This run uses the IHP SG13G2 PDK with a modified .lib file. The gates' delay, capacitance and power values were changed, so the results differ from those of the original IHP SG13G2. The other PDK files (.lef, .gds, wire RC) are unchanged.

## src/rtl/serial_bit_feeder.sv

```systemverilog
// serial_bit_feeder: takes parallel words over a valid/ready handshake and
// shifts them out one bit per clock onto the downstream sequence FSM input.
// A single pending-word buffer lets consecutive words go out with no idle
// cycle between them.
module serial_bit_feeder #(
  parameter int   WIDTH     = 8,
  parameter int   MSB_FIRST = 1,
  parameter logic IDLE_BIT  = 1'b0,
  localparam int  CW        = $clog2(WIDTH)
) (
  input  logic             clock,
  input  logic             reset,
  input  logic [WIDTH-1:0] data_in,
  input  logic             data_valid,
  output logic             data_ready,
  output logic             ser_out,
  output logic             ser_active,
  output logic             word_done,
  output logic [CW-1:0]    bit_idx
);

  localparam logic STATE_IDLE  = 1'b0;
  localparam logic STATE_SHIFT = 1'b1;

  localparam logic [CW-1:0] LAST_IDX = CW'(WIDTH - 1);

  logic             state;
  logic [WIDTH-1:0] shift_reg;
  logic [WIDTH-1:0] pend_buf;
  logic             pend_full;
  logic [CW-1:0]    cnt;

  logic             transfer;
  logic             last_bit;
  logic [WIDTH-1:0] shifted;

  // Handshake: ready whenever out of reset and the pending slot is empty
  assign data_ready = reset & ~pend_full;
  assign transfer   = data_valid & data_ready;
  assign last_bit   = (state == STATE_SHIFT) && (cnt == LAST_IDX);

  // Next shift-register value: move the next bit toward the output end
  always_comb begin
    shifted = shift_reg;
    if (MSB_FIRST != 0)
      shifted = {shift_reg[WIDTH-2:0], 1'b0};
    else
      shifted = {1'b0, shift_reg[WIDTH-1:1]};
  end

  // Outputs come only from registers so the downstream FSM sees a stable bit
  always_comb begin
    ser_out    = IDLE_BIT;
    ser_active = 1'b0;
    word_done  = 1'b0;
    bit_idx    = '0;
    if (state == STATE_SHIFT) begin
      ser_out    = (MSB_FIRST != 0) ? shift_reg[WIDTH-1] : shift_reg[0];
      ser_active = 1'b1;
      word_done  = last_bit;
      bit_idx    = cnt;
    end
  end

  // Main sequencer: load, shift, chain pending or direct words, or go idle
  always_ff @(posedge clock or negedge reset) begin
    if (!reset) begin
      state     <= STATE_IDLE;
      shift_reg <= '0;
      pend_buf  <= '0;
      pend_full <= 1'b0;
      cnt       <= '0;
    end else begin
      case (state)
        STATE_IDLE: begin
          if (transfer) begin
            shift_reg <= data_in;
            cnt       <= '0;
            state     <= STATE_SHIFT;
          end
        end
        default: begin
          if (!last_bit) begin
            shift_reg <= shifted;
            cnt       <= cnt + CW'(1);
            if (transfer) begin
              pend_buf  <= data_in;
              pend_full <= 1'b1;
            end
          end else if (pend_full) begin
            shift_reg <= pend_buf;
            pend_full <= 1'b0;
            cnt       <= '0;
          end else if (transfer) begin
            shift_reg <= data_in;
            cnt       <= '0;
          end else begin
            cnt   <= '0;
            state <= STATE_IDLE;
          end
        end
      endcase
    end
  end

endmodule

```

## config.mk

```make
export PLATFORM = ihp-sg13g2
export DESIGN_NAME = serial_bit_feeder
export DESIGN_NICKNAME = d
export VERILOG_FILES = /design/src/rtl/serial_bit_feeder.sv
export SDC_FILE = /design/constraint.sdc
export NUM_CORES = 1
export LEC_CHECK = 0
export BUFFER_PORTS_ARGS = -buffer_cell sg13g2_buf_2
export CORE_AREA = 22 22 85 88
export CTS_CLUSTER_SIZE = 6
export DETAILED_ROUTE_END_ITERATION = 12
export DIE_AREA = 0 0 107 110
export LIB_FILES = /design/modified/sg13g2_stdcell_typ_1p20V_25C.lib
export PLACE_DENSITY_LB_ADDON = 0.05
export SLEW_MARGIN = 5
export SYNTH_ARGS = -nofsm -noshare
export SYNTH_HDL_FRONTEND = slang
export SYNTH_SLANG_ARGS = --single-unit
```

## constraint.sdc

```tcl
create_clock -name clock -period 1.1 [get_ports clock]
set_input_delay 0.055 -clock clock [delete_from_list [all_inputs] [get_ports clock]]
set_output_delay 0.055 -clock clock [all_outputs]
set_load 0.05 [all_outputs]
```

## ihp-sg13g2_excerpts/config.mk

```make
# From ihp-sg13g2/config.mk (excerpt)
# The design's config.mk overrides what is set with ?=.
export DONT_USE_CELLS += \
sg13g2_lgcp_1 \
sg13g2_sighold \
sg13g2_slgcp_1 \
sg13g2_dfrbp_2
export IO_PLACER_V ?= Metal2
export IO_PLACER_H ?= Metal3
export MIN_ROUTING_LAYER    ?= Metal2
export MAX_ROUTING_LAYER    ?= Metal5
```

## ihp-sg13g2_excerpts/tech.lef

```lef
# From ihp-sg13g2/lef/sg13g2_tech.lef (excerpt)
LAYER Metal1
  TYPE ROUTING ;
  DIRECTION HORIZONTAL ;
  PITCH 0.42 ;
  WIDTH 0.16 ;
END Metal1
LAYER Metal2
  TYPE ROUTING ;
  DIRECTION VERTICAL ;
  PITCH 0.48 ;
  WIDTH 0.20 ;
END Metal2
LAYER Metal3
  TYPE ROUTING ;
  DIRECTION HORIZONTAL ;
  PITCH 0.42 ;
  WIDTH 0.20 ;
END Metal3
LAYER Metal4
  TYPE ROUTING ;
  DIRECTION VERTICAL ;
  PITCH 0.48 ;
  WIDTH 0.20 ;
END Metal4
LAYER Metal5
  TYPE ROUTING ;
  DIRECTION HORIZONTAL ;
  PITCH 0.42 ;
  WIDTH 0.20 ;
END Metal5
# From ihp-sg13g2/lef/sg13g2_stdcell.lef (excerpt)
SITE CoreSite
  CLASS CORE ;
  SIZE 0.48 BY 3.78 ;
END CoreSite
```

## ihp-sg13g2_excerpts/setRC.tcl

```tcl
# From ihp-sg13g2/setRC.tcl (excerpt)
# Resistance in kohm and capacitance in pF, per um of wire. Final timing uses extracted values instead.
set_layer_rc -layer Metal2 -resistance 2.53519E-03 -capacitance 1.69121E-04
set_layer_rc -layer Metal3 -resistance 1.54329E-03 -capacitance 1.82832E-04
set_layer_rc -layer Metal4 -resistance 6.31424E-04 -capacitance 1.66454E-04
set_layer_rc -layer Metal5 -resistance 6.84051E-04 -capacitance 8.57431E-05
set_wire_rc -signal -resistance 2.07259E-03 -capacitance 1.73072E-04
set_wire_rc -clock -resistance 2.48603E-03 -capacitance 1.44812E-04
```

## ihp-sg13g2_excerpts/modified/cells.lib

```liberty
/* Modified .lib (not the original IHP SG13G2 values) */
/* Excerpt of the modified library that the flow read. Cells: for some kinds of gate, the type with
   the most total area after synthesis (run 1). Some cells of the worst setup path after layout (run
   1) are included. Some of that path's arcs have their delay table, with only the index points near
   the path's slews and loads. Further tables are examples, with their first few index points only.
   Everything else is left out. */
/* /design/modified/sg13g2_stdcell_typ_1p20V_25C.lib (modified) */
library (sg13g2_stdcell_typ_1p20V_25C) {
  delay_model : table_lookup;
  capacitive_load_unit (1,pf);
  leakage_power_unit : "1pW";
  time_unit : "1ns";
  voltage_unit : "1V";
  nom_voltage : 1.2;
  power_lut_template (POWER_7x7ds1) {
    variable_1 : input_transition_time;
    variable_2 : total_output_net_capacitance;
  }
  lu_table_template (TIMING_DELAY_7x7ds1) {
    variable_1 : input_net_transition;
    variable_2 : total_output_net_capacitance;
  }
  power_lut_template (passive_POWER_7x1ds1) {
    variable_1 : input_transition_time;
  }
  cell (sg13g2_a21oi_1) {
    area : 9.072;
    cell_leakage_power : 201.48;
    pin (Y) {
      direction : "output";
      function : "!((A1*A2)+B1)";
      timing () {
        related_pin : "A2";
        timing_sense : negative_unate;
        timing_type : combinational;
        cell_fall (TIMING_DELAY_7x7ds1) {
          index_1 ("0.0966, 0.174, 0.3294");
          index_2 ("0.001, 0.0234");
          values ( \
            "0.101535, 0.245816", \
            "0.128038, 0.291092", \
            "0.1649, 0.36576" \
          );
        }
      }
    }
    pin (A1) {
      direction : "input";
      capacitance : 0.00268239;
    }
    pin (A2) {
      direction : "input";
      capacitance : 0.00271405;
    }
    pin (B1) {
      direction : "input";
      capacitance : 0.00256168;
    }
  }
  cell (sg13g2_and2_1) {
    area : 9.072;
    cell_leakage_power : 243.57;
    pin (X) {
      direction : "output";
      function : "(A*B)";
    }
    pin (A) {
      direction : "input";
      capacitance : 0.00330533;
    }
    pin (B) {
      direction : "input";
      capacitance : 0.00329696;
    }
  }
  cell (sg13g2_and3_2) {
    area : 12.7008;
    pin (X) {
      direction : "output";
      function : "(A*B*C)";
      timing () {
        related_pin : "C";
        timing_sense : positive_unate;
        timing_type : combinational;
        cell_rise (TIMING_DELAY_7x7ds1) {
          index_1 ("0.0186, 0.0966, 0.174");
          index_2 ("0.001, 0.0468, 0.078");
          values ( \
            "0.185016, 0.316603, 0.383477", \
            "0.229449, 0.361446, 0.428857", \
            "0.263316, 0.397152, 0.464683" \
          );
        }
      }
    }
    pin (A) {
      direction : "input";
      capacitance : 0.0033208;
    }
    pin (B) {
      direction : "input";
      capacitance : 0.00328115;
    }
    pin (C) {
      direction : "input";
      capacitance : 0.00328619;
    }
  }
  cell (sg13g2_buf_1) {
    area : 7.2576;
    cell_leakage_power : 211.809;
    pin (X) {
      direction : "output";
      function : "A";
      timing () {
        related_pin : "A";
        timing_sense : positive_unate;
        timing_type : combinational;
        cell_rise (TIMING_DELAY_7x7ds1) {
          index_1 ("0.0186, 0.0966");
          index_2 ("0.001, 0.0234, 0.039");
          values ( \
            "0.053677, 0.12454, 0.171602", \
            "0.0896122, 0.161166, 0.208305" \
          );
        }
      }
    }
    pin (A) {
      direction : "input";
      capacitance : 0.0026029;
    }
  }
  cell (sg13g2_dfrbpq_1) {
    area : 48.9888;
    cell_leakage_power : 474.78;
    pin (Q) {
      direction : "output";
      function : "IQ";
    }
    pin (CLK) {
      direction : "input";
      capacitance : 0.00279738;
      internal_power () {
        rise_power (passive_POWER_7x1ds1) {
          index_1 ("0.0186, 0.0966");
          values ( \
            "0.00784323, 0.00756895" \
          );
        }
      }
    }
    pin (D) {
      direction : "input";
      capacitance : 0.00143382;
    }
    pin (RESET_B) {
      direction : "input";
      capacitance : 0.00513753;
    }
    ff (IQ,IQN) {
      clear : "RESET_B'";
      clocked_on : "CLK";
      next_state : "D";
    }
  }
  cell (sg13g2_dfrbpq_2) {
    area : 50.8032;
    pin (Q) {
      direction : "output";
      function : "IQ";
      timing () {
        related_pin : "CLK";
        timing_sense : non_unate;
        timing_type : rising_edge;
        cell_rise (TIMING_DELAY_7x7ds1) {
          index_1 ("0.0186, 0.0966, 0.174");
          index_2 ("0.001, 0.0468");
          values ( \
            "0.187576, 0.267954", \
            "0.229631, 0.309999", \
            "0.258401, 0.338751" \
          );
        }
      }
    }
    pin (CLK) {
      direction : "input";
      capacitance : 0.00280685;
    }
    pin (D) {
      direction : "input";
      capacitance : 0.00143751;
    }
    pin (RESET_B) {
      direction : "input";
      capacitance : 0.00518203;
    }
    ff (IQ,IQN) {
      clear : "RESET_B'";
      clocked_on : "CLK";
      next_state : "D";
    }
  }
  cell (sg13g2_inv_1) {
    area : 5.4432;
    cell_leakage_power : 117.816;
    pin (Y) {
      direction : "output";
      function : "!(A)";
      timing () {
        related_pin : "A";
        timing_sense : negative_unate;
        timing_type : combinational;
        cell_rise (TIMING_DELAY_7x7ds1) {
          index_1 ("0.0186, 0.0966, 0.174");
          index_2 ("0.001, 0.0234, 0.039");
          values ( \
            "0.0195365, 0.0806521, 0.12173", \
            "0.0378417, 0.12101, 0.163725", \
            "0.0469863, 0.152978, 0.200675" \
          );
        }
      }
    }
    pin (A) {
      direction : "input";
      capacitance : 0.00335492;
    }
  }
  cell (sg13g2_mux2_1) {
    area : 18.144;
    cell_leakage_power : 337.484;
    pin (X) {
      direction : "output";
      function : "(!S*A0)+(S*A1)";
      timing () {
        related_pin : "A0";
        timing_sense : positive_unate;
        timing_type : combinational;
        cell_rise (TIMING_DELAY_7x7ds1) {
          index_1 ("0.0186, 0.0966");
          index_2 ("0.001, 0.0234, 0.039");
          values ( \
            "0.0785401, 0.148746, 0.192875", \
            "0.113845, 0.184382, 0.228606" \
          );
        }
      }
      internal_power () {
        related_pin : "S";
        rise_power (POWER_7x7ds1) {
          index_1 ("0.0186, 0.0966, 0.174");
          index_2 ("0.001, 0.0234");
          values ( \
            "0.00599067, 0.00624186", \
            "0.00593038, 0.00616884", \
            "0.00590979, 0.00610152" \
          );
        }
      }
    }
    pin (A0) {
      direction : "input";
      capacitance : 0.00325324;
    }
    pin (A1) {
      direction : "input";
      capacitance : 0.00337499;
    }
    pin (S) {
      direction : "input";
      capacitance : 0.00590886;
    }
  }
  cell (sg13g2_nand2_2) {
    area : 10.8864;
    pin (Y) {
      direction : "output";
      function : "!(A*B)";
      timing () {
        related_pin : "B";
        timing_sense : negative_unate;
        timing_type : combinational;
        cell_fall (TIMING_DELAY_7x7ds1) {
          index_1 ("0.0186, 0.0966, 0.174");
          index_2 ("0.001, 0.0468, 0.078");
          values ( \
            "0.0342106, 0.135849, 0.203671", \
            "0.0585026, 0.173556, 0.242108", \
            "0.0721408, 0.205737, 0.277395" \
          );
        }
      }
    }
    pin (A) {
      direction : "input";
      capacitance : 0.00637445;
    }
    pin (B) {
      direction : "input";
      capacitance : 0.00651297;
    }
  }
  cell (sg13g2_nand2b_1) {
    area : 9.072;
    cell_leakage_power : 132.477;
    pin (Y) {
      direction : "output";
      function : "!(!A_N*B)";
    }
    pin (A_N) {
      direction : "input";
      capacitance : 0.00255609;
    }
    pin (B) {
      direction : "input";
      capacitance : 0.00344892;
    }
  }
  cell (sg13g2_nor2_1) {
    area : 7.2576;
    cell_leakage_power : 87.8989;
    pin (Y) {
      direction : "output";
      function : "!(A+B)";
      timing () {
        related_pin : "A";
        timing_sense : negative_unate;
        timing_type : combinational;
        cell_rise (TIMING_DELAY_7x7ds1) {
          index_1 ("0.0186, 0.0966");
          index_2 ("0.001, 0.0234, 0.039");
          values ( \
            "0.039431, 0.162542, 0.246934", \
            "0.061674, 0.191798, 0.276474" \
          );
        }
      }
    }
    pin (A) {
      direction : "input";
      capacitance : 0.00349678;
    }
    pin (B) {
      direction : "input";
      capacitance : 0.00335692;
    }
  }
  cell (sg13g2_o21ai_1) {
    area : 9.072;
    cell_leakage_power : 134.238;
    pin (Y) {
      direction : "output";
      function : "!((A1+A2)*B1)";
      timing () {
        related_pin : "A2";
        timing_sense : negative_unate;
        timing_type : combinational;
        cell_rise (TIMING_DELAY_7x7ds1) {
          index_1 ("0.0966, 0.174");
          index_2 ("0.001, 0.0234");
          values ( \
            "0.113388, 0.32507", \
            "0.140019, 0.369966" \
          );
        }
      }
      internal_power () {
        related_pin : "B1";
        rise_power (POWER_7x7ds1) {
          index_1 ("0.0186, 0.0966, 0.174");
          index_2 ("0.001, 0.0234");
          values ( \
            "0.00117378, 0.00152972", \
            "0.00106748, 0.00136613", \
            "0.00117025, 0.00126587" \
          );
        }
      }
    }
    pin (A1) {
      direction : "input";
      capacitance : 0.00441673;
    }
    pin (A2) {
      direction : "input";
      capacitance : 0.00437619;
    }
    pin (B1) {
      direction : "input";
      capacitance : 0.00420462;
    }
  }
  cell (sg13g2_xnor2_1) {
    area : 14.5152;
    cell_leakage_power : 241.511;
    pin (Y) {
      direction : "output";
      function : "!(A^B)";
      timing () {
        related_pin : "A";
        timing_sense : non_unate;
        timing_type : combinational;
        cell_rise (TIMING_DELAY_7x7ds1) {
          index_1 ("0.0186, 0.0966");
          index_2 ("0.001, 0.0234");
          values ( \
            "0.0505884, 0.173366", \
            "0.0762022, 0.203282" \
          );
        }
      }
    }
    pin (A) {
      direction : "input";
      capacitance : 0.00736454;
    }
    pin (B) {
      direction : "input";
      capacitance : 0.00666569;
    }
  }
}
```

Results with the modified .lib:
# Word-level counts from Yosys, hierarchy flattened

Index checks and enable logic that the tools add are counted.

$add $sub $neg: 1
Eq/ne operators: 1
Multiplexer cells: 17
Bitwise operators: 4
Reduce and logical (&&, ||, !) cells: 5

Operators with widths:

| operator                                                       | number |
|---|---|
| 8-bit two-way mux                                              | 4 |
| 3-bit two-way mux                                              | 4 |
| 1-bit two-way mux                                              | 9 |
| 2-bit nonzero test                                             | 2 |
| 3-bit by 1-bit adder with 3-bit output (second input constant) | 1 |
| 3-bit equality test (second input constant)                    | 1 |
| 3-bit AND reduction                                            | 1 |
| 1-bit bitwise AND                                              | 2 |
| 1-bit NOT                                                      | 2 |
| 2-bit AND reduction                                            | 1 |
| 1-bit logical AND                                              | 1 |

Flip-flop bits (word level): 21
Logic and storage cells: 33

# Depth between registers and ports, before layout

Gate-level depths: netlist (run 1).

Depth in word-level cells: 7
Gate-level depth with buffers: 5

# Worst setup path after synthesis (run 1)

No wires, ideal clock.

Kind: register -> register
From: register state
To: register pend_buf[1]
Setup time: 0.136 ns
Data arrival time: 1.103 ns
Required time: 0.964 ns
Path slack: -0.139 ns
Stages on the path, launching flop included: 4
Buffers on the path: 0
Clock period less this slack: 1.239 ns
Path through: dfrbpq_1 inv_1 nor3_2 mux2_1

Word-level cells in the longest chain between the ends: 3

Ends and longest elaborated chain:

| element                                | line | RTL |
|---|---|---|
| start: declaration                     | 27   | `logic state;` |
| start signal: assignment               | 68   | `state <= STATE_IDLE;` |
| start signal: assignment               | 79   | `state <= STATE_SHIFT;` |
| start signal: assignment               | 99   | `state <= STATE_IDLE;` |
| 1-bit logical AND                      | 40   | `assign last_bit = (state == STATE_SHIFT) && (cnt == LAST_IDX);` |
| 1-bit NOT (no source line)             | --   |  |
| 3-bit AND reduction (no source line) * | --   |  |
| end signal: assignment                 | 87   | `pend_buf <= data_in;` |
| end: declaration                       | 29   | `logic [WIDTH-1:0] pend_buf;` |

Every way passes the cells marked *; elsewhere a longest branch is shown, timed or not.
A chain may end at the register's enable or synchronous reset.

# Worst setup path in the final report (run 1)

From: register cnt[1]
To: register shift_reg[6]

Word-level cells in the longest chain between the ends: 4

Ends and longest elaborated chain:

| element                  | line | RTL |
|---|---|---|
| start: declaration       | 31   | `logic [CW-1:0] cnt;` |
| start signal: assignment | 85   | `cnt <= cnt + CW'(1);` |
| 3-bit equality test      | 40   |  |
| 1-bit logical AND        | 40   |  |
| 8-bit two-way mux        | 83   | `if (!last_bit) begin` |
| 8-bit two-way mux        | 74   | `case (state)` |
| end signal: assignment   | 77   | `shift_reg <= data_in;` |
| end signal: assignment   | 84   | `shift_reg <= shifted;` |
| end signal: assignment   | 91   | `shift_reg <= pend_buf;` |
| end: declaration         | 28   | `logic [WIDTH-1:0] shift_reg;` |

No other way between the ends.

# Cells and area after synthesis (run 1), for the excerpt's cell types

Instances and area:

| cell type                    | number | area (µm²) |
|---|---|---|
| dfrbpq_1                     | 21     | 1,028.8 |
| mux2_1                       | 16     | 290.3 |
| o21ai_1                      | 10     | 90.7 |
| nor2_1                       | 12     | 87.1 |
| a21oi_1                      | 8      | 72.6 |
| nand2b_1                     | 8      | 72.6 |
| and2_1                       | 5      | 45.4 |
| inv_1                        | 3      | 16.3 |
| buf_1                        | 2      | 14.5 |
| xnor2_1                      | 1      | 14.5 |
| and3_2                       | 1      | 12.7 |
| nand2_2                      | 1      | 10.9 |
| types not in the excerpt (9) | 11     | 125.2 |
| all cells                    | 99     | 1,881.5 |

# Cell delays on the worst setup path of the routed design (run 1)

Extracted parasitics: loads include the wires, and delays are computed at the effective capacitance, not at the whole load.

Kind: register -> register
Launch clock arrival: 0.2310 ns

Arcs:

| cell type | pins   | edges      | input wire delay (ns) | input transition (ns) | fanout | output load (pF) | arc delay (ns) |
|---|---|---|---|---|---|---|---|
| dfrbpq_2  | CLK->Q | rise->rise | 0.0000                | 0.0728                | 2      | 0.0176           | 0.2457 |
| and3_2    | C->X   | rise->rise | 0.0002                | 0.0541                | 3      | 0.0189           | 0.2568 |
| nand2_2   | B->Y   | rise->fall | 0.0002                | 0.0926                | 7      | 0.0419           | 0.1590 |
| o21ai_1   | A2->Y  | fall->rise | 0.0005                | 0.1563                | 1      | 0.0048           | 0.1719 |
| a21oi_1   | A2->Y  | rise->fall | 0.0000                | 0.1304                | 1      | 0.0065           | 0.1504 |

Data arrival time: 1.2157 ns
Required time: 1.1860 ns
Path slack: -0.0297 ns

Results with the modified .lib:
==> run_results.csv, run 1 <==
group,metric,value,unit
critical_path,cp.arrival,1220,ps
place,hpwl,2.58,mm
die,die_h,110,µm
timing,fin_crit_sh,103,%
clock_tree,clk_path_buf_depth,2,
final_layout,final_cell_mix,"30 x buf_2, 17 x dfrbpq_1, 16 x mux2_1",
global_routing,grt_util_metal2,10.3,%
power,power,2.73,mW
timing,max_clock_freq,885,MHz
die,coreArea,4040,µm²
timing,tightest_slew,261,ps
clock_tree,clock-root-buffer,"buf_2",
timing,grt_setup_unrepaired,"yes",
final_layout,nets,151,
logic_synthesis,synth_compound_area_share,10.7,%
logic_synthesis,syn_inst,99,
critical_path,rrSetupSlack,-30,ps
logic_synthesis,syn_area_per_cell,19.0,µm²
final_layout,instances_no_fill,141,
final_layout,syn2layout_area_growth,23.5,%
detailed_routing,drc_errors,0,
worst_hold_path,min_to,"pend_buf[7]$_DFFE_PN0P_",
clock_tree,cts_buffers,5,
die,nWellTaps,0,
critical_path,worstReg2RegEnd,"shift_reg[6]$_DFF_PN0_",
global_routing,grt.overflow.total,0,
logic_synthesis,synth_comb_area_leader,"simple AND/OR/NAND/NOR gates",
worst_hold_path,min_path_type,"primary input to flip-flop",
detailed_routing,routedWlPerCell,25.0,µm
power,p_leak,214,nW
timing,hold_viol_final,0,
die,rows,17,
critical_path,r2r_start,"cnt[1]$_DFFE_PN0P_",
global_routing,antenna_found_initial,0,
logic_synthesis,syn_nets,110,
clock_tree,htreeDepth,2,
logic_synthesis,synth-simple-area-share,16.0,%
timing,finalCriticalPeriod,1130,ps
detailed_routing,drt-initial-drc-count,23,
detailed_routing,firstDrtPassIters,4,
logic_synthesis,synth.cell_area,1880,µm²
detailed_routing,vias,841,
final_layout,multi_input_area,811,µm²
power,power_density,1170,nW/µm²
place,place_inst,128,
clock_tree,cts_tree,"built",
global_routing,grt_pass1_wl,5.46,mm
worst_hold_path,holdPathStages,2,
detailed_routing,antenna_left,0,
timing,slew_violations,0,
timing,fin_worst_skew,7.17,ps
timing,drv_fanout,0,
global_routing,first_global_vias,891,
critical_path,critPathLaunchType,"flip-flop",
logic_synthesis,muxShareOfSynthArea,15.4,%
clock_tree,clkTransAtPathRegs,70,ps
clock_tree,clkLatencyLatePin,230,ps
detailed_routing,vias_per_cell,5.96,
global_routing,gr-max-usage-layer,"Metal2",
final_layout,drive_above_1_share,31.9,%
die,pin_count,18,
logic_synthesis,synth_seq_cells,21,
clock_tree,clock_sinks,21,
logic_synthesis,yosysUniqueCellTypes,21,
critical_path,cp_max_fo,7,
final_layout,seq_area,1040,µm²
global_routing,grtUsagemetal3,7.58,%
detailed_routing,routed_wirelength,3.53,mm
logic_synthesis,synth_xor_area_share,0.771,%
power,ir_worst_vdd,5.82,mV
timing,finalWorstSetupSlack,-29.7,ps
place,io_buffers,17,
global_routing,use_metal4,0,%
global_routing,gr-usage-all-layers,4.40,%
final_layout,antenna_cells,0,
critical_path,critPathRequiredTime,1190,ps
timing,slew_headroom,89.6,%
die,die-width,107,µm
critical_path,reg2reg_depth,4,
final_layout,layout_commonest_cell,"buf_2",
place,place.gp.congestion,0.477,
logic_synthesis,ys_warn_count,1,
flow_run,drv_cap,0,
timing,setup_viol,2,
worst_hold_path,min_from,"data_in[7]",
die,dieArea,11800,µm²
logic_synthesis,synth_seq_area_share,54.7,%
outcome,violations,"negative setup slack",
global_routing,grt_max_degree,9,
die,start_util,46.6,%
critical_path,cp-end-kind,"flip-flop",
outcome,outcome,"finished, violations left",
critical_path,worstSetupPathType,"flip-flop to flip-flop",
final_layout,nFillCells,216,
## how the worst max path moves through the flow
| stage | cells after the start | to | slack (ps) | startpoint |
|---|---|---|---|---|
| 5_1_grt | 4 | shift_reg[3]$_DFF_PN0_ | -70 | cnt[1]$_DFFE_PN0P_ |
| 6_report | 4 | shift_reg[6]$_DFF_PN0_ | -30 | cnt[1]$_DFFE_PN0P_ |
| 3_5_place_dp | 4 | shift_reg[6]$_DFF_PN0_ | -10 | cnt[2]$_DFFE_PN0P_ |
| 2_1_floorplan | 3 | pend_buf[1]$_DFFE_PN0P_ | 20 | state$_DFF_PN0_ |
| 3_3_place_gp | 4 | shift_reg[6]$_DFF_PN0_ | 30 | cnt[2]$_DFFE_PN0P_ |
| 4_1_cts | 4 | shift_reg[6]$_DFF_PN0_ | -20 | cnt[1]$_DFFE_PN0P_ |
## area by class of cell
cell class	count	area share, %
inverter	3	0.703
timing repair buffer	37	16.7
sequential	21	44.6
multi-input combinational	72	34.9
clock buffer	8	3.12
## metal layers
| metal | routed length (µm) | vias to the layer above | part of all wire [%] |
|---|---|---|---|
| Metal3 | 1630 | 8 | 46 |
| Metal5 | 0 | - | 0 |
| Metal4 | 42 | 0 | 1.2 |
| Metal1 | - | 441 | - |
| Metal2 | 1850 | 392 | 53 |
## kinds of logic (layout without fill, tap and decap cells)
logic type / count (synthesis) / after routing
compound gates: 21 / 21
xor+xnor: 1 / 1
simple gates: 34 / 34
mux: 16 / 16
flops: 21 / 21
buf+inv: 6 / 48
## timing repair
action                     4_1_cts  5_1_grt
gates cloned                     0        0
gates resized for setup          7        9
hold buffers                     0        0
setup buffers                    2        3
setup endpoints to repair        5       10
pin swaps                        3        5
## cell usage after synthesis (all sizes together)
library cell	n	share of area (%)
nand3b	1	0.68
xnor2	1	0.77
nor2b	2	0.96
and3	1	0.68
buf	3	1.5
nor2	12	4.6
and2	5	2.4
nand3	2	0.96
nand2	2	0.96
nand2b	8	3.9
a22oi	1	0.58
dfrbpq	21	55
nor3	1	0.87
inv	3	0.87
a21oi	9	4.6
mux2	16	15
a21o	1	0.68
o21ai	10	4.8
## metrics by stage
step                      worst slack (ps)  setup TNS (ps)  utilization [%]  cell area, µm²  hold slack (ps)
after global placement                26.4               0             52.5            2120              268
after floorplan                       21.8               0                -            1880              164
after CTS                            -20.9           -21.0             55.3            2240             26.6
after global routing                 -73.1            -458             57.5            2320             8.38
after detailed placement             -12.4           -12.4             52.5            2120              271
final                                -29.7           -38.9             57.5            2320             26.9
## where the power goes
part / internal [mW] / switching [mW]
clock network: 0.0938 / 0.180
logic: 0.475 / 0.741
registers: 1.10 / 0.137
## critical path: stages (launching register included)
cell and delay [ps]:
dfrbpq_2 250, and3_2 260, nand2_2 160, o21ai_1 170, a21oi_1 150
Power figures use the tool's default switching activity.
==> run 2, diff against run 1 <==
Settings changed: CELL_PAD_IN_SITES_DETAIL_PLACEMENT set to 1, CELL_PAD_IN_SITES_GLOBAL_PLACEMENT set to 1, CORE_AREA 22 22 85 88 to not set, CORE_MARGIN set to 22, CORE_UTILIZATION set to 40, DIE_AREA 0 0 107 110 to not set.
Results with the modified .lib:
==> run 2 against run 1 <==
Effect of this change: the flow now finishes without violations; register-to-register slack improved by 40 ps; clock skew shrank 1.3 ps; clock power down 2%; power is 1.4% higher; die area grew 7.7%; utilization decreased by 3.8 points; worst setup slack better by 36 ps; flip-flop and latch count did not move; first-iteration DRC count is 22% higher; sequential share of layout area shrank 0.75 points; routed wire length is 9.3% higher; cell count rose by 4.3%; largest power group is now combinational logic.
==> run_results.csv, run 2 (synthesis gave the netlist of run 1 again) <==
group,metric,value,unit
outcome,outcome,"complete, no violations",
global_routing,grt_util_metal2,11.2,%
final_layout,multi_input_area,820,µm²
clock_tree,clock_sinks,21,
clock_tree,htreeDepth,2,
clock_tree,cts_buffers,5,
detailed_routing,vias_per_cell,5.86,
clock_tree,clkTransAtPathRegs,70,ps
power,p_leak,223,nW
global_routing,use_metal4,0,%
critical_path,critPathRequiredTime,1170,ps
detailed_routing,drc_errors,0,
global_routing,grtUsagemetal3,7.12,%
timing,max_clock_freq,915,MHz
global_routing,antenna_found_initial,0,
clock_tree,cts_tree,"built",
die,pin_count,18,
global_routing,gr-max-usage-layer,"Metal2",
detailed_routing,routedWlPerCell,26.2,µm
die,dieArea,12700,µm²
timing,drv_fanout,0,
power,ir_worst_vdd,8.92,mV
timing,slew_headroom,88.8,%
final_layout,layout_commonest_cell,"buf_2",
timing,fin_worst_skew,5.82,ps
detailed_routing,antenna_left,0,
timing,fin_crit_sh,99.4,%
final_layout,nets,157,
global_routing,grt_max_degree,9,
detailed_routing,routed_wirelength,3.85,mm
flow_run,drv_cap,0,
worst_hold_path,min_path_type,"primary input to flip-flop",
detailed_routing,drt-initial-drc-count,28,
place,hpwl,2.88,mm
die,die_h,113,µm
critical_path,cp-end-kind,"flip-flop",
final_layout,final_cell_mix,"32 x buf_2, 20 x dfrbpq_1, 16 x mux2_1",
timing,tightest_slew,281,ps
place,place_inst,129,
timing,grt_setup_unrepaired,"yes",
global_routing,grt_pass1_wl,6.03,mm
critical_path,cp_max_fo,7,
timing,hold_viol_final,0,
final_layout,antenna_cells,0,
detailed_routing,vias,861,
clock_tree,clkLatencyLatePin,220,ps
clock_tree,clk_path_buf_depth,2,
critical_path,worstSetupPathType,"flip-flop to flip-flop",
clock_tree,hold_buffers,0,
die,coreArea,4380,µm²
timing,setup_viol,0,
die,rows,17,
critical_path,critPathLaunchType,"flip-flop",
place,place.gp.congestion,0.500,
final_layout,syn2layout_area_growth,25.0,%
global_routing,gr-usage-all-layers,4.45,%
timing,hold_ws,43.7,ps
final_layout,seq_area,1030,µm²
die,die-width,113,µm
critical_path,cp.arrival,1170,ps
power,power_density,1180,nW/µm²
detailed_routing,firstDrtPassIters,4,
final_layout,drive_above_1_share,30.6,%
place,placed_area,2130,µm²
timing,finalCriticalPeriod,1090,ps
die,start_util,43.0,%
final_layout,nFillCells,292,
final_layout,instances_no_fill,147,
global_routing,grt.overflow.total,0,
clock_tree,clock-root-buffer,"buf_2",
place,io_buffers,17,
timing,slew_violations,0,
final_layout,final_area,2350,µm²
global_routing,first_global_vias,950,
die,nWellTaps,0,
[run 2: cell types whose count changed in the layout (fill, tap and decap cells not counted), sizes merged]
cell / previous run / this run
buf: 45 / 51
[run 2: per-layer routing]
metal   up-vias  routed length [µm]
Metal5        -                   0
Metal4        0                   9
Metal3        2                1700
Metal2      406                2140
Metal1      453                   -
[run 2: power breakdown]
part,internal (mW),switching [mW],total (mW)
Clock,0.0939,0.174,0.268
Combinational,0.487,0.787,1.27
Sequential,1.09,0.132,1.22
[run 2: layout make-up]
| cell class | count | area share (%) |
|---|---|---|
| Clock buffer | 8 | 3.09 |
| Sequential cell | 21 | 43.8 |
| Timing Repair Buffer | 43 | 17.5 |
| Multi-Input combinational cell | 72 | 34.9 |
| Inverter | 3 | 0.694 |
[run 2: worst max-delay path: stages (launching register included)]
cell	delay, ps
dfrbpq_1	230
and3_2	250
nand2_2	160
o21ai_1	170
a21oi_1	130
[run 2: through the flow]
step	TNS (ps)	setup slack, ps	util [%]	total power [mW]
2_1_floorplan	0	21.8	-	2.02
3_3_place_gp	0	46.6	48.6	2.32
3_5_place_dp	0	12.3	48.6	2.36
4_1_cts	0	9.76	52.0	2.70
5_1_grt	-295	-54.8	53.7	2.95
6_report	0	6.62	53.7	2.77
[run 2: final timing paths]
check | start | to | slack (ps) | cells past startpoint
max in group asynchronous | reset | pend_buf[5]$_DFFE_PN0P_ | 440 | 3
worst min register to register | pend_buf[0]$_DFFE_PN0P_ | pend_buf[0]$_DFFE_PN0P_ | 370 | 1
worst min-delay path | data_in[0] | pend_buf[0]$_DFFE_PN0P_ | 40 | 2
worst max-delay path | cnt[2]$_DFFE_PN0P_ | shift_reg[6]$_DFF_PN0_ | 7 | 4
min in group asynchronous | reset | cnt[1]$_DFFE_PN0P_ | 280 | 2
worst max register to register | cnt[2]$_DFFE_PN0P_ | shift_reg[6]$_DFF_PN0_ | 7 | 4
[run 2: what timing repair did]
action | 4_1_cts | 5_1_grt
setup endpoints to repair | 6 | 14
gates resized for setup | 7 | 8
cloned | 0 | 0
setup buffers | 4 | 6
pin swaps | 4 | 12
==> run 3, diff against run 2 <==
Settings changed: CTS_CLUSTER_DIAMETER set to 100, PLACE_DENSITY_LB_ADDON 0.05 to 0.08.
Results with the modified .lib:
==> run 3 against run 2 <==
Effect of this change: critical path depth rose by 1; via count fell by 0.46%; die area did not move; cell count fell by 0.68%; clock power rose by 3%; clock skew rose by 2.0 ps; power rose by 1.4%; combinational power barely moved; fmax rose by 0.96%; highest routed layer unchanged; critical path type unchanged; hold slack got worse by 22 ps.
==> run_results.csv, run 3 (synthesis gave the netlist of run 1 again) <==
group,metric,value,unit
outcome,outcome,"complete, no violations",
die,nWellTaps,0,
final_layout,drive_above_1_share,31.5,%
final_layout,instances_no_fill,146,
power,p_int,1.70,mW
critical_path,cpMaxStageDelayCell,"dfrbpq_2",
global_routing,grt.overflow.total,0,
die,die-width,113,µm
global_routing,use_metal4,0,%
clock_tree,clkLatencyLatePin,230,ps
timing,finalWorstSetupSlack,17.0,ps
global_routing,grt_pass1_wl,5.99,mm
detailed_routing,metal3_length,1.64,mm
detailed_routing,drc_errors,0,
power,power_frac_seq,44.0,%
place,io_buffers,17,
power,switchingPower,1.10,mW
clock_tree,cts_tree,"built",
detailed_routing,routedWlPerCell,26.6,µm
power,power,2.80,mW
die,pin_count,18,
place,place.gp.congestion,0.495,
critical_path,cp_max_fo,4,
global_routing,gr-usage-all-layers,4.49,%
critical_path,path_delay_family,"simple AND/OR/NAND/NOR gates",
global_routing,first_global_vias,938,
power,power_density,1170,nW/µm²
worst_hold_path,min_from,"data_in[4]",
worst_hold_path,min_path_type,"primary input to flip-flop",
global_routing,grtUsagemetal3,6.98,%
clock_tree,clock-root-buffer,"buf_2",
detailed_routing,vias,857,
critical_path,critPathLaunchType,"flip-flop",
detailed_routing,vias_per_cell,5.87,
timing,grt_setup_unrepaired,"yes",
detailed_routing,metal2Wirelength,2.24,mm
final_layout,nets,156,
final_layout,layout_commonest_cell,"buf_2",
die,start_util,43.0,%
place,hpwl,2.79,mm
global_routing,grt_max_degree,9,
critical_path,critPathMaxStageDelay,240,ps
clock_tree,hold_buffers,0,
timing,tightest_slew,247,ps
timing,hold_viol_final,0,
timing,finalCriticalPeriod,1080,ps
global_routing,gr-max-usage-layer,"Metal2",
clock_tree,clk_path_buf_depth,2,
power,ir_worst_vdd,6.64,mV
final_layout,final_cell_mix,"27 x buf_2, 18 x dfrbpq_1, 16 x mux2_1",
die,coreArea,4380,µm²
timing,slew_headroom,90.1,%
final_layout,antenna_cells,0,
place,place_inst,128,
timing,drv_fanout,0,
flow_run,drv_cap,0,
detailed_routing,routed_wirelength,3.88,mm
place,place_ws,18.3,ps
critical_path,critPathLaunch,"cnt[1]$_DFFE_PN0P_",
critical_path,cp.arrival,1190,ps
die,dieArea,12700,µm²
timing,fin_crit_sh,98.5,%
final_layout,finish.utilization,54.9,%
critical_path,cp-end-kind,"flip-flop",
detailed_routing,antenna_left,0,
die,rows,17,
clock_tree,clkTransAtPathRegs,80,ps
detailed_routing,wl_metal4,7,µm
power,p_leak,219,nW
timing,fin_worst_skew,7.82,ps
timing,setup_viol,0,
global_routing,grt_util_metal2,11.6,%
power,combinationalPowerShare,46.1,%
critical_path,r2r_start,"cnt[1]$_DFFE_PN0P_",
detailed_routing,drt-initial-drc-count,27,
timing,max_clock_freq,923,MHz
critical_path,crit_buf_inv,2,
detailed_routing,firstDrtPassIters,4,
global_routing,antenna_found_initial,0,
critical_path,worstSetupPathType,"flip-flop to flip-flop",
critical_path,critPathRequiredTime,1210,ps
die,die_h,113,µm
clock_tree,cts_buffers,5,
timing,fin_tns_setup,0,ps
clock_tree,clock_sinks,21,
power,switching_share,39.3,%
timing,slew_violations,0,
clock_tree,htreeDepth,2,
final_layout,syn2layout_area_growth,27.8,%
power,clkPwrFrac,9.9,%
critical_path,critical_path.cell_chain,"and3_2, buf_2, nor3_2, buf_8, mux2_1",
[run 3: path summary, 6_finish.rpt]
check	end	slack (ps)	cells past startpoint
worst max-delay path	pend_buf[1]$_DFFE_PN0P_	20	5
worst min-delay path	pend_buf[4]$_DFFE_PN0P_	20	2
worst max register to register	pend_buf[1]$_DFFE_PN0P_	20	5
worst min register to register	pend_buf[1]$_DFFE_PN0P_	370	1
max in group asynchronous	pend_buf[2]$_DFFE_PN0P_	500	3
min in group asynchronous	cnt[1]$_DFFE_PN0P_	280	2
[run 3: final cells by class]
class                      instances  area [µm²]
timing repair buffer              42         466
sequential                        21        1030
inverter                           3        16.3
multi-input combinational         72         815
fill                             290        1980
clock buffer                       8        72.6
[run 3: what timing repair did]
item	in CTS	in global routing
endpoints found under the setup margin	6	18
setup buffers	1	9
gates resized for setup	5	14
cloned	0	0
pin swaps	0	6
[run 3: layer usage]
layer	up-vias	share of wire [%]
Metal3	2	42
Metal5	-	0
Metal1	449	-
Metal2	406	58
Metal4	0	0.18
[run 3: worst register-to-register path, stage delays in order, from the launching register on]
cell and delay (ps):
dfrbpq_2 240, and3_2 160, buf_2 100, nor3_2 160, buf_8 140, mux2_1 160
[run 3: per-stage QoR]
step	cell area [µm²]	hold WS, ps
2_1_floorplan	1880	164
3_3_place_gp	2130	270
3_5_place_dp	2130	272
4_1_cts	2230	18.4
5_1_grt	2400	-0.435
6_report	2400	21.8
[run 3: power by group through the flow]
stage | registers (mW) | logic [mW] | clock network [mW]
2_1_floorplan | 1.27 | 0.747 | 0
6_report | 1.24 | 1.29 | 0.277
3_3_place_gp | 1.24 | 1.09 | 0
5_1_grt | 1.26 | 1.41 | 0.313
3_5_place_dp | 1.24 | 1.12 | 0
4_1_cts | 1.22 | 1.15 | 0.284
